<file path="src/rtl/imem_loader.sv">
// imem_loader: loads a framed byte stream (length, data, XOR checksum) into instruction memory
// and holds the core in reset until a verified image is present.
module imem_loader #(
   parameter int ADDR_W    = 8,
   parameter int MAX_WORDS = (2**ADDR_W)/4
) (
   input  logic              CLK,
   input  logic              RST,
   input  logic              start,
   input  logic [7:0]        in_data,
   input  logic              in_valid,
   output logic              in_ready,
   output logic              mem_we,
   output logic [ADDR_W-1:0] mem_addr,
   output logic [7:0]        mem_wdata,
   output logic              CPU_RST,
   output logic              busy,
   output logic              done,
   output logic              err,
   output logic [1:0]        err_code
);
   typedef enum logic [2:0] {IDLE, LEN_LO, LEN_HI, DATA, CHECK, DONE, ERROR} state_t;
   state_t            state_q, state_d;
   logic [15:0]       len_q, len_d, len_n;
   logic [17:0]       cnt_q, cnt_d;
   logic [7:0]        csum_q, csum_d, mem_wdata_q, mem_wdata_d;
   logic [ADDR_W-1:0] mem_addr_q, mem_addr_d;
   logic [1:0]        err_code_q, err_code_d;
   logic              busy_q, busy_d, mem_we_q, mem_we_d, done_q, done_d, err_q, err_d, xfer;
   assign xfer  = in_valid & busy_q;
   assign len_n = {in_data, len_q[7:0]};
   always_comb begin
      state_d     = state_q;
      len_d       = len_q;
      cnt_d       = cnt_q;
      csum_d      = csum_q;
      mem_we_d    = 1'b0;
      mem_addr_d  = mem_addr_q;
      mem_wdata_d = mem_wdata_q;
      err_code_d  = err_code_q;
      case (state_q)
         IDLE, DONE, ERROR: if (start) begin
            state_d    = LEN_LO;
            cnt_d      = '0;
            csum_d     = '0;
            err_code_d = 2'd0;
         end
         LEN_LO: if (xfer) begin
            len_d[7:0] = in_data;
            state_d    = LEN_HI;
         end
         LEN_HI: if (xfer) begin
            len_d[15:8] = in_data;
            state_d     = (len_n == 16'd0 || len_n > 16'(MAX_WORDS)) ? ERROR : DATA;
            err_code_d  = (state_d == ERROR) ? 2'd1 : 2'd0;
         end
         DATA: if (xfer) begin
            mem_we_d    = 1'b1;
            mem_addr_d  = cnt_q[ADDR_W-1:0];
            mem_wdata_d = in_data;
            cnt_d       = cnt_q + 18'd1;
            csum_d      = csum_q ^ in_data;
            state_d     = (cnt_q == {len_q, 2'b00} - 18'd1) ? CHECK : DATA;
         end
         CHECK: if (xfer) begin
            state_d    = (in_data == csum_q) ? DONE : ERROR;
            err_code_d = (in_data == csum_q) ? 2'd0 : 2'd2;
         end
         default: state_d = IDLE;
      endcase
      busy_d = state_d inside {LEN_LO, LEN_HI, DATA, CHECK};
      done_d = state_d == DONE;
      err_d  = state_d == ERROR;
   end
   always_ff @(posedge CLK or negedge RST) begin
      if (!RST) begin
         state_q     <= IDLE;
         len_q       <= '0;
         cnt_q       <= '0;
         csum_q      <= '0;
         busy_q      <= 1'b0;
         mem_we_q    <= 1'b0;
         mem_addr_q  <= '0;
         mem_wdata_q <= '0;
         done_q      <= 1'b0;
         err_q       <= 1'b0;
         err_code_q  <= 2'd0;
      end else begin
         state_q     <= state_d;
         len_q       <= len_d;
         cnt_q       <= cnt_d;
         csum_q      <= csum_d;
         busy_q      <= busy_d;
         mem_we_q    <= mem_we_d;
         mem_addr_q  <= mem_addr_d;
         mem_wdata_q <= mem_wdata_d;
         done_q      <= done_d;
         err_q       <= err_d;
         err_code_q  <= err_code_d;
      end
   end
   assign in_ready  = busy_q;
   assign busy      = busy_q;
   assign mem_we    = mem_we_q;
   assign mem_addr  = mem_addr_q;
   assign mem_wdata = mem_wdata_q;
   assign done      = done_q;
   assign CPU_RST   = done_q;
   assign err       = err_q;
   assign err_code  = err_code_q;
endmodule

</file>
<file path="config.mk">
export PLATFORM = ihp-sg13g2
export DESIGN_NAME = imem_loader
export DESIGN_NICKNAME = d
export VERILOG_FILES = /design/src/rtl/imem_loader.sv
export SDC_FILE = /design/constraint.sdc
export NUM_CORES = 1
export LEC_CHECK = 0
export BUFFER_PORTS_ARGS = -buffer_cell sg13g2_buf_2
export CORE_MARGIN = 20
export CORE_UTILIZATION = 38
export DETAILED_ROUTE_END_ITERATION = 8
export PLACE_DENSITY = 0.56
export SLEW_MARGIN = 20
export SYNTH_ARGS = -nofsm -noshare
export SYNTH_HDL_FRONTEND = slang
export SYNTH_SLANG_ARGS = --single-unit
</file>
<file path="constraint.sdc">
create_clock -name CLK -period 2.55 [get_ports CLK]
set_input_delay 0.1275 -clock CLK [delete_from_list [all_inputs] [get_ports CLK]]
set_output_delay 0.1275 -clock CLK [all_outputs]
set_load 0.1 [all_outputs]
</file>
==> results of run 1 <==
## per-layer routing
layer	vias to the layer above	track usage
Metal5	-	0
Metal2	1330	0.144
Metal1	1521	-
Metal4	0	0.000779
Metal3	45	0.0931
## registers in the layout (all words and copies together), names as in the netlist
| register | cells |
|---|---|
| CPU_RST | 1 |
| busy | 1 |
| cnt_q | 18 |
| csum_q | 8 |
| err | 1 |
| err_code | 2 |
| len_q | 16 |
| mem_addr | 8 |
| mem_wdata | 8 |
| mem_we | 1 |
| state_q | 3 |
## report_power, final
part	total (W)	internal [W]	switching (W)
sequential	0.00162	0.00155	0.0000675
combinational	0.000416	0.000120	0.000296
clock	0.000802	0.000488	0.000314
total	0.00284	0.00216	0.000677
## stage by stage
step	cells	power (W)	worst slack [ns]	util	area, µm²
2_1_floorplan	387	0.00193	1.02	-	6630
3_3_place_gp	426	0.00205	0.971	0.410	6920
3_5_place_dp	426	0.00205	0.965	0.410	6920
4_1_cts	456	0.00285	0.939	0.437	7380
5_1_grt	456	0.00293	0.792	0.437	7380
6_report	456	0.00284	0.944	0.437	7380
## path summary, 6_finish.rpt
path,from,end,slack [ns],depth (start not counted)
max in group asynchronous,RST,state_q[0],1.78,4
hold / removal,RST,mem_wdata[4],0.03,1
hold reg to reg,mem_addr[7],mem_addr[7],0.29,2
min in group CLK,in_data[0],len_q[0],0.03,3
setup / recovery,state_q[2],csum_q[2],0.94,8
setup reg to reg,state_q[2],csum_q[2],0.94,8
## cell usage after synthesis, types with 6 or more instances
library cell / n / area share
dfrbpq_1: 67 / 0.50
o21ai_1: 43 / 0.059
nor2_1: 40 / 0.044
mux2_1: 29 / 0.079
nand2_1: 29 / 0.032
xnor2_1: 25 / 0.055
inv_1: 19 / 0.016
nor4_1: 16 / 0.026
nor3_1: 15 / 0.021
buf_1: 11 / 0.012
nor2b_1: 10 / 0.014
nand4_1: 9 / 0.015
a21oi_1: 8 / 0.011
nand3_1: 7 / 0.0096
xor2_1: 7 / 0.015
nand2b_1: 6 / 0.0082
nand3b_1: 6 / 0.011
## cell type report
| type | instances | area share |
|---|---|---|
| sequential | 67 | 0.444 |
| multi-input combinational | 281 | 0.412 |
| timing repair buffer | 59 | 0.0668 |
| clock buffer | 17 | 0.0531 |
| inverter | 19 | 0.0140 |
| clock inverter | 13 | 0.00958 |
## cells in the final DEF (no fill, tap or decap), drive strengths merged
cell | netlist | routed
nor4 | 17 | 17
inv | 19 | 32
or2 | 3 | 3
a22oi | 3 | 3
xor2 | 7 | 7
nand2 | 29 | 29
o21ai | 43 | 43
nor2b | 10 | 10
buf | 20 | 76
or4 | 3 | 3
a21oi | 8 | 8
and4 | 2 | 2
or3 | 3 | 3
nor2 | 40 | 40
nand2b | 6 | 6
dfrbpq | 67 | 67
nand3 | 7 | 7
nor3 | 18 | 18
and2 | 5 | 5
mux2 | 29 | 29
a21o | 5 | 5
xnor2 | 25 | 25
nand3b | 6 | 6
a221oi | 3 | 3
nand4 | 9 | 9
## logic make-up after synthesis
family,after synthesis,synth area share
multiplexers,29,0.0794
flip-flops,67,0.495
AND/OR/NAND/NOR,158,0.219
buffers and inverters,39,0.0460
AO/OA/AOI/OAI,62,0.0908
XOR/XNOR,32,0.0701
==> run metrics, run 1 <==
run status complete, but fails checks; failing checks fanout limit; height of the die 172 µm; peak supply drop approximately 3000 µV; Root Driver buf_4; Hold Worst Slack 0.0295 ns; n_diodes 0; Initial DRC Count about 120; mapped cell area 6630 µm²; detailed placement HPWL 9.01 mm; Die X 172 µm; Fin Setup TNS 0 ns; post-CTS setup buffer count 0; Starting Density 0.392; CP Class flip-flop to flip-flop; worst skew pair latency between 0.3 and 0.4 ns; die area 29600 µm²; Final Cycle Share 0.630; IO buf count 35; CP max stage cell a22oi_1; Synth Net Count between 300 and 400; Critical Path AT 1.81 ns; Req. time, crit path 2.75 ns; vias in the first global route 2931; post_cts resized 0; Fillers 1036; nets 457; slew margin rel. 0.856; Pwr Density roughly 380 nW/µm²; Num CTS Buffers 17; initial antenna violation count 0; drt wl/cell 26.8 µm; share of post-route cells with drive strength above 1 0.127; Worst Tran Pin Value about 0.36 ns; n_taps 0; sequential standard cell area roughly 3300 µm²; core area 16900 µm²; final WL 12.2 mm; routed wl Metal4 298 µm; GP Congestion 0.473; number of synthesized register bits 67; Syn Inst Count 387; DR top layer Metal4; distinct cell type count after synthesis 31; area grow syn2layout 11.4%; ys flop type dfrbpq_1; via count 2896; Total GRT Usage 0.0580; Static Leak about 630 nW; Worst setup SP type flip-flop; max-fanout violation count 1; max frequency ~620 MHz; gr ovfl total 0; fin crit period 1.61 ns; skew final 0.00360 ns; RSZ-0062 raised after global routing false; Max Fanout on Critical Path 8; DR pass1 iterations 4; Post-route DRC 0; Seq/Total Area, Yosys 0.495; final setup fails 0; worst hold-check path type input port to async pin; vias per cell 6.35; H-tree Lvls 4; CP endpoint kind flip-flop; average size of a mapped cell 17.1 µm²; cts hold-fix bufs 0; CTS max path bufs 2; delay-heaviest family, CP buffers and inverters; area of the multi-input gates 3040 µm²; Sink Count 67; slowest stage delay, CP about 0.3 ns; pin count of the biggest net entering global routing 17; DR WL Metal3 5.53 mm; Ys Warns 1; number of max-cap violations 0; first-pass GRT wire length approximately 19 mm; final antenna-violating net count 0; max-slew violations 0; I/O pins 36; final-report hold violation count 0; num rows 34; CTS tree done; DRT Metal2 WL 6.40 mm; Clock Pin Slew Worst Setup and Hold Paths 0.03 ns; Critical path buffers and inverters 3; worst path cell trace buf_1 -> nand3b_1 -> o21ai_1 -> a22oi_1 -> buf_1 -> buf_1 -> o21ai_1 -> o21ai_1
No activity file was read; power rests on OpenSTA's default activity.
==> run 2: changes to the inputs <==
==> constraint.sdc (replaced) <==
create_clock -name CLK -period 1.51 [get_ports CLK]
set_input_delay 0.0755 -clock CLK [delete_from_list [all_inputs] [get_ports CLK]]
set_output_delay 0.0755 -clock CLK [all_outputs]
set_load 0.1 [all_outputs]
==> run 2 against run 1 <==
  * Cell count up 5.7%
  * Highest routed layer is now Metal5
  * Global-route usage up 0.14 points
  * Flip-flop and latch count unchanged
  * Critical endpoint is now state_q[2]
  * Setup slack worse by 0.83 ns
  * The run still ends with fanout limit unresolved
==> run metrics, run 2 (synthesis results as in run 1) <==
run status complete, but fails checks; failing checks fanout limit; reg-to-reg critical path endpoint state_q[2]; final-report hold violation count 0 (unchanged); commonest non-fill, non-tap cell in the layout dfrbpq_1; final antenna-violating net count 0 (unchanged); max frequency 717 MHz (+15%); CTS max path bufs 2 (unchanged); Initial DRC Count 202 (+67%); sequential standard cell area 3280 µm² (about the same); area of the multi-input gates 3040 µm² (unchanged); vias per cell 6.20 (-2.4%); Req. time, crit path 1.73 ns (-1.02 ns); most used cell, CP and4_1; peak supply drop 7970 µV (+160%); worst reg2reg setup slack 0.12 ns (-0.83 ns); area grow syn2layout 16.1%; post-CTS setup buffer count 0 (unchanged); Fillers 1024 (-1.2%); gr ovfl total 0 (unchanged); nets 483 (+5.7%); share of post-route cells with drive strength above 1 0.133 (+0.00559); Pwr Density 626 nW/µm² (+63%); CTS tree done; Static Leak 612 nW (-2.6%); Worst setup SP type flip-flop; Worst Tran Pin Value 0.300 ns (-0.0616 ns); DR pass1 iterations 4 (unchanged); Critical R2R Launch len_q[1]; commonest cells after routing, fill and taps aside 66 x dfrbpq_1, 43 x o21ai_1, 40 x nor2_1; R2R depth 6 (-2); vias in the first global route 3068 (+4.7%); CP max stage cell nor3_1; IO buf count 35 (unchanged); max-fanout violation count 1 (unchanged); Clock Pin Slew Worst Setup and Hold Paths 0.03 ns (about the same); H-tree Lvls 4 (unchanged); Starting Density 0.392 (unchanged); max-slew violations 0 (unchanged); CP endpoint kind flip-flop; detailed placement HPWL 9.41 mm (+4.5%); first-pass GRT wire length 19.7 mm (+2.9%); Hold Worst Slack 0.0555 ns (+0.0260 ns); Root Driver buf_4; CP Class flip-flop to flip-flop; worst hold-check path type input port to flip-flop; Critical path buffers and inverters 0 (-3); Critical Path AT 1.61 ns (-0.20 ns); I/O pins 36 (unchanged); n_taps 0 (unchanged); num rows 34 (unchanged); skew final 0.00448 ns (+0.000885 ns); delay-heaviest family, CP simple AND/OR/NAND/NOR gates; RSZ-0062 raised after global routing false; Die X 172 µm (unchanged); worst path cell trace nor3_1 -> and4_1 -> a221oi_1 -> nor4_1 -> and4_1 -> a21o_1; height of the die 172 µm (unchanged); CP Depth 6 (-2); fin crit period 1.39 ns (-0.211 ns); final WL 12.3 mm (+0.94%); GP Congestion 0.477 (+0.87%); Sink Count 67 (unchanged); slew margin rel. 0.880 (+0.0245); die area 29600 µm² (unchanged); slowest stage delay, CP 0.28 ns (-0.02 ns); pin count of the biggest net entering global routing 17 (unchanged); final setup fails 0 (unchanged); Post-route DRC 0 (unchanged); drt wl/cell 25.6 µm (-4.5%); Worst setup startpoint len_q[1]; Critical Path End state_q[2]; most flop-heavy register cnt_q; Max Fanout on Critical Path 6 (-2); number of flip-flops in the largest register 18 (unchanged); hold path cells 4; via count 2987 (+3.1%); initial antenna violation count 0 (unchanged); n_diodes 0 (unchanged); number of max-cap violations 0 (unchanged); Num CTS Buffers 17 (unchanged); worst skew pair latency 0.33 ns (about the same); Total GRT Usage 0.0594 (+0.00143); core area 16900 µm² (unchanged); biggest registers after layout cnt_q (18), len_q (16); Final Cycle Share 0.923 (+0.294); Fin Setup TNS 0 ns (unchanged)
==> run 2: cell count changes in the layout (fill, tap and decap cells not counted) <==
cell           before  now
buf_1              23   35
dfrbpq_1           67   66
dfrbpq_2            0    1
dlygate4sd3_1       0    9
buf_2              36   39
buf_8              16   18
==> run 2: tightest hold or removal path, delay by kind of cell <==
kind / cells / cell delay (ns)
AOI/OAI and AO/OA: 1 / 0.05
buffers and inverters: 1 / 0.07
and+or+nand+nor: 2 / 0.12
==> run 2: worst min path at each step <==
stage,start,endpoint
finish,in_valid,state_q[1]
floorplan,RST,CPU_RST
global route,in_valid,state_q[1]
detailed placement,mem_addr[4],mem_addr[4]
CTS,in_valid,state_q[1]
global placement,mem_addr[4],mem_addr[4]
==> run 2: cell type report <==
class | instances | area share
multi-input combinational | 281 | 0.395
clock inverter | 13 | 0.00920
inverter | 19 | 0.0134
clock buffer | 17 | 0.0509
sequential | 67 | 0.427
timing repair buffer | 85 | 0.104
==> run 2: timing repair <==
action | 4_1_cts | 5_1_grt
hold buffers | 9 | 0
endpoints found under the hold margin | 29 | 0
gates resized for setup | 0 | 0
==> run 2: routing by layer <==
metal / global-route usage / up-vias / routed length [µm]
Metal5: 0 / - / 1
Metal4: 0 / 2 / 183
Metal3: 0.0968 / 35 / 5610
Metal2: 0.146 / 1370 / 6550
Metal1: - / 1580 / -
==> run 2: per-stage QoR <==
stage                      util  setup WS, ns  cell area [µm²]  power (W)  instances
after global placement    0.419         0.152             7090    0.00347        443
after floorplan               -         0.173             6630    0.00326        387
after CTS                 0.455         0.108             7690    0.00486        482
final                     0.455         0.116             7690    0.00481        482
after global routing      0.455        0.0116             7690    0.00499        482
after detailed placement  0.419         0.114             7090    0.00348        443
==> run 2: power by group <==
| part | total, W | internal, W | switching (W) |
|---|---|---|---|
| Combinational | 0.000744 | 0.000227 | 0.000517 |
| Clock | 0.00135 | 0.000824 | 0.000523 |
| Sequential | 0.00272 | 0.00262 | 0.000102 |
==> run 3: changes to the inputs <==
--- a/config.mk
+++ b/config.mk
@@ -5,11 +5,11 @@
 export SDC_FILE = /design/constraint.sdc
 export NUM_CORES = 1
 export LEC_CHECK = 0
-export BUFFER_PORTS_ARGS = -buffer_cell sg13g2_buf_2
 export CORE_MARGIN = 20
 export CORE_UTILIZATION = 38
 export DETAILED_ROUTE_END_ITERATION = 8
-export PLACE_DENSITY = 0.56
+export DONT_BUFFER_PORTS = 1
+export PLACE_DENSITY = 0.54
 export SLEW_MARGIN = 20
 export SYNTH_ARGS = -nofsm -noshare
 export SYNTH_HDL_FRONTEND = slang
==> run 3 against run 2 <==
  * The flow still finishes with violations (fanout limit)
  * Worst hold slack got worse by 0.025 ns
  * Maximum frequency fell by 1.5%
  * Routed wire length rose by 0.97%
  * Via count fell by 4.1%
  * Highest routed layer is now Metal4
  * Register-to-register slack got worse by 0.02 ns
  * Critical endpoint unchanged
==> run metrics, run 3 (synthesis results as in run 1) <==
run status complete, but fails checks; failing checks fanout limit; area grow syn2layout 12.9%; share of post-route cells with drive strength above 1 0.0771 (-0.0557); CTS max path bufs 2 (unchanged); skew final 0.0101 ns (+0.00567 ns); vias per cell 6.31 (+1.9%); max frequency 706 MHz (-1.5%); I/O pins 36 (unchanged); Post-route DRC 0 (unchanged); reg-to-reg critical path endpoint state_q[2]; Placed Cells 412 (-7.0%); drt wl/cell 27.4 µm (+7.2%); max-fanout violation count 2 (+1); height of the die 172 µm (unchanged); Hold Worst Slack 0.0305 ns (-0.0250 ns); Max Fanout on Critical Path 7 (+1); pin count of the biggest net entering global routing 68 (+51); CP Class flip-flop to flip-flop; Initial DRC Count 165 (-18%); Num CTS Buffers 17 (unchanged); detailed placement HPWL 8.68 mm (-7.8%); DR WL Metal3 5.51 mm (-1.8%); n_taps 0 (unchanged); Clock Pin Slew Worst Setup and Hold Paths 0.03 ns (about the same); via count 2866 (-4.1%); Worst Tran Pin Value 0.426 ns (+0.126 ns); initial antenna violation count 0 (unchanged); gr ovfl total 0 (unchanged); IO buf count 0 (-100%); Starting Density 0.392 (unchanged); num rows 34 (unchanged); Static Leak 624 nW (+2.0%); Critical Path AT 1.63 ns (+0.02 ns); worst reg2reg setup slack 0.09 ns (-0.02 ns); Final Non-Filler Cells 454 (-5.8%); DR pass1 iterations 4 (unchanged); biggest registers after layout cnt_q (18), len_q (16); CP max stage cell or4_1; final antenna-violating net count 0 (unchanged); slew margin rel. 0.830 (-0.0502); placed inst area 6770 µm² (-4.4%); worst hold endpoint cnt_q[17]; H-tree Lvls 4 (unchanged); Fin Setup TNS 0 ns (unchanged); RSZ-0062 raised after global routing false; Critical R2R Launch len_q[3]; commonest non-fill, non-tap cell in the layout dfrbpq_1; most used cell, CP or4_1; Worst setup SP type flip-flop; GP Congestion 0.461 (-3.2%); slowest stage delay, CP 0.27 ns (about the same); max-slew violations 0 (unchanged); final WL 12.5 mm (+0.97%); worst hold-check path type input port to flip-flop; most flop-heavy register cnt_q; Sink Count 67 (unchanged); Final Cycle Share 0.937 (+0.0140); n_diodes 0 (unchanged); design area 7490 µm² (-2.7%); first-pass GRT wire length 19.8 mm (+0.77%); Die X 172 µm (unchanged); worst skew pair latency 0.34 ns (about the same); peak supply drop 6670 µV (-16%); worst path cell trace or4_1 -> or4_1 -> nor3_2 -> mux2_1 -> and4_1 -> a21o_1; commonest cells after routing, fill and taps aside 66 x dfrbpq_1, 43 x o21ai_1, 40 x nor2_1; HP Start start; CP endpoint kind flip-flop; routed wl Metal4 307 µm (+68%); die area 29600 µm² (unchanged); R2R depth 6 (unchanged); final setup fails 0 (unchanged); vias in the first global route 2948 (-3.9%); number of flip-flops in the largest register 18 (unchanged); final-report hold violation count 0 (unchanged); DRT Metal2 WL 6.64 mm (+1.5%); number of max-cap violations 0 (unchanged); Pwr Density 639 nW/µm² (+2.1%); Root Driver buf_4; nets 455 (-5.8%); hold path cells 2 (-2); core area 16900 µm² (unchanged); CTS tree done; Total GRT Usage 0.0602 (+0.000748); fin crit period 1.42 ns (+0.0211 ns); Req. time, crit path 1.73 ns (about the same)
## run 3: changes by cell type in the layout (fill, tap and decap cells not counted), moves of 2 or more
cell	change
buf_4	+2
nor3_2	+2
nor3_1	-2
buf_8	-2
buf_1	+3
buf_2	-33
## run 3: how the worst max path moves through the flow
stage                   from         end  slack (ns)  depth (start not counted)
floorplan               busy   cnt_q[11]        0.17                          7
global placement    len_q[4]  state_q[2]        0.07                          6
detailed placement  len_q[3]  state_q[2]        0.07                          6
CTS                 len_q[3]  state_q[2]        0.06                          6
global route        len_q[1]  state_q[2]       0.007                          6
finish              len_q[3]  state_q[2]        0.09                          6
## run 3: repair_timing
action	4_1_cts	5_1_grt
hold buffers	9	2
endpoints found under the setup margin	0	6
resized for setup	0	4
endpoints found under the hold margin	102	67
setup buffers	0	1
## run 3: layout make-up
cell class	instances	area, µm²
fill	1032	9420
sequential	67	3280
multi-input combinational	281	3070
timing repair buffer	57	568
clock buffer	17	392
inverter	19	103
clock inverter	13	70.8
## run 3: per-stage QoR
stage	total power [W]	utilization	setup slack (ns)
floorplan	0.00326	-	0.173
global placement	0.00339	0.401	0.0747
detailed placement	0.00339	0.401	0.0691
CTS	0.00478	0.437	0.0618
global route	0.00496	0.443	0.00699
finish	0.00478	0.443	0.0946
## run 3: routing by layer
metal   share of wire  up-vias  track usage
Metal1              -     1516            -
Metal3           0.44       47       0.0960
Metal2           0.53     1303        0.151
Metal4          0.025        0     0.000156
Metal5              0        -            0
## run 3: power by group
part	switching, W	internal [W]
Clock	0.000533	0.000824
Combinational	0.000494	0.000203
Sequential	0.000106	0.00262
Total	0.00113	0.00365
## run 3: worst max-delay path: cells and delay by family, from the launching register on
| family | cells | cell delay (ns) |
|---|---|---|
| mux | 1 | 0.12 |
| simple gates | 4 | 0.83 |
| flops | 1 | 0.23 |
| compound gates | 1 | 0.12 |
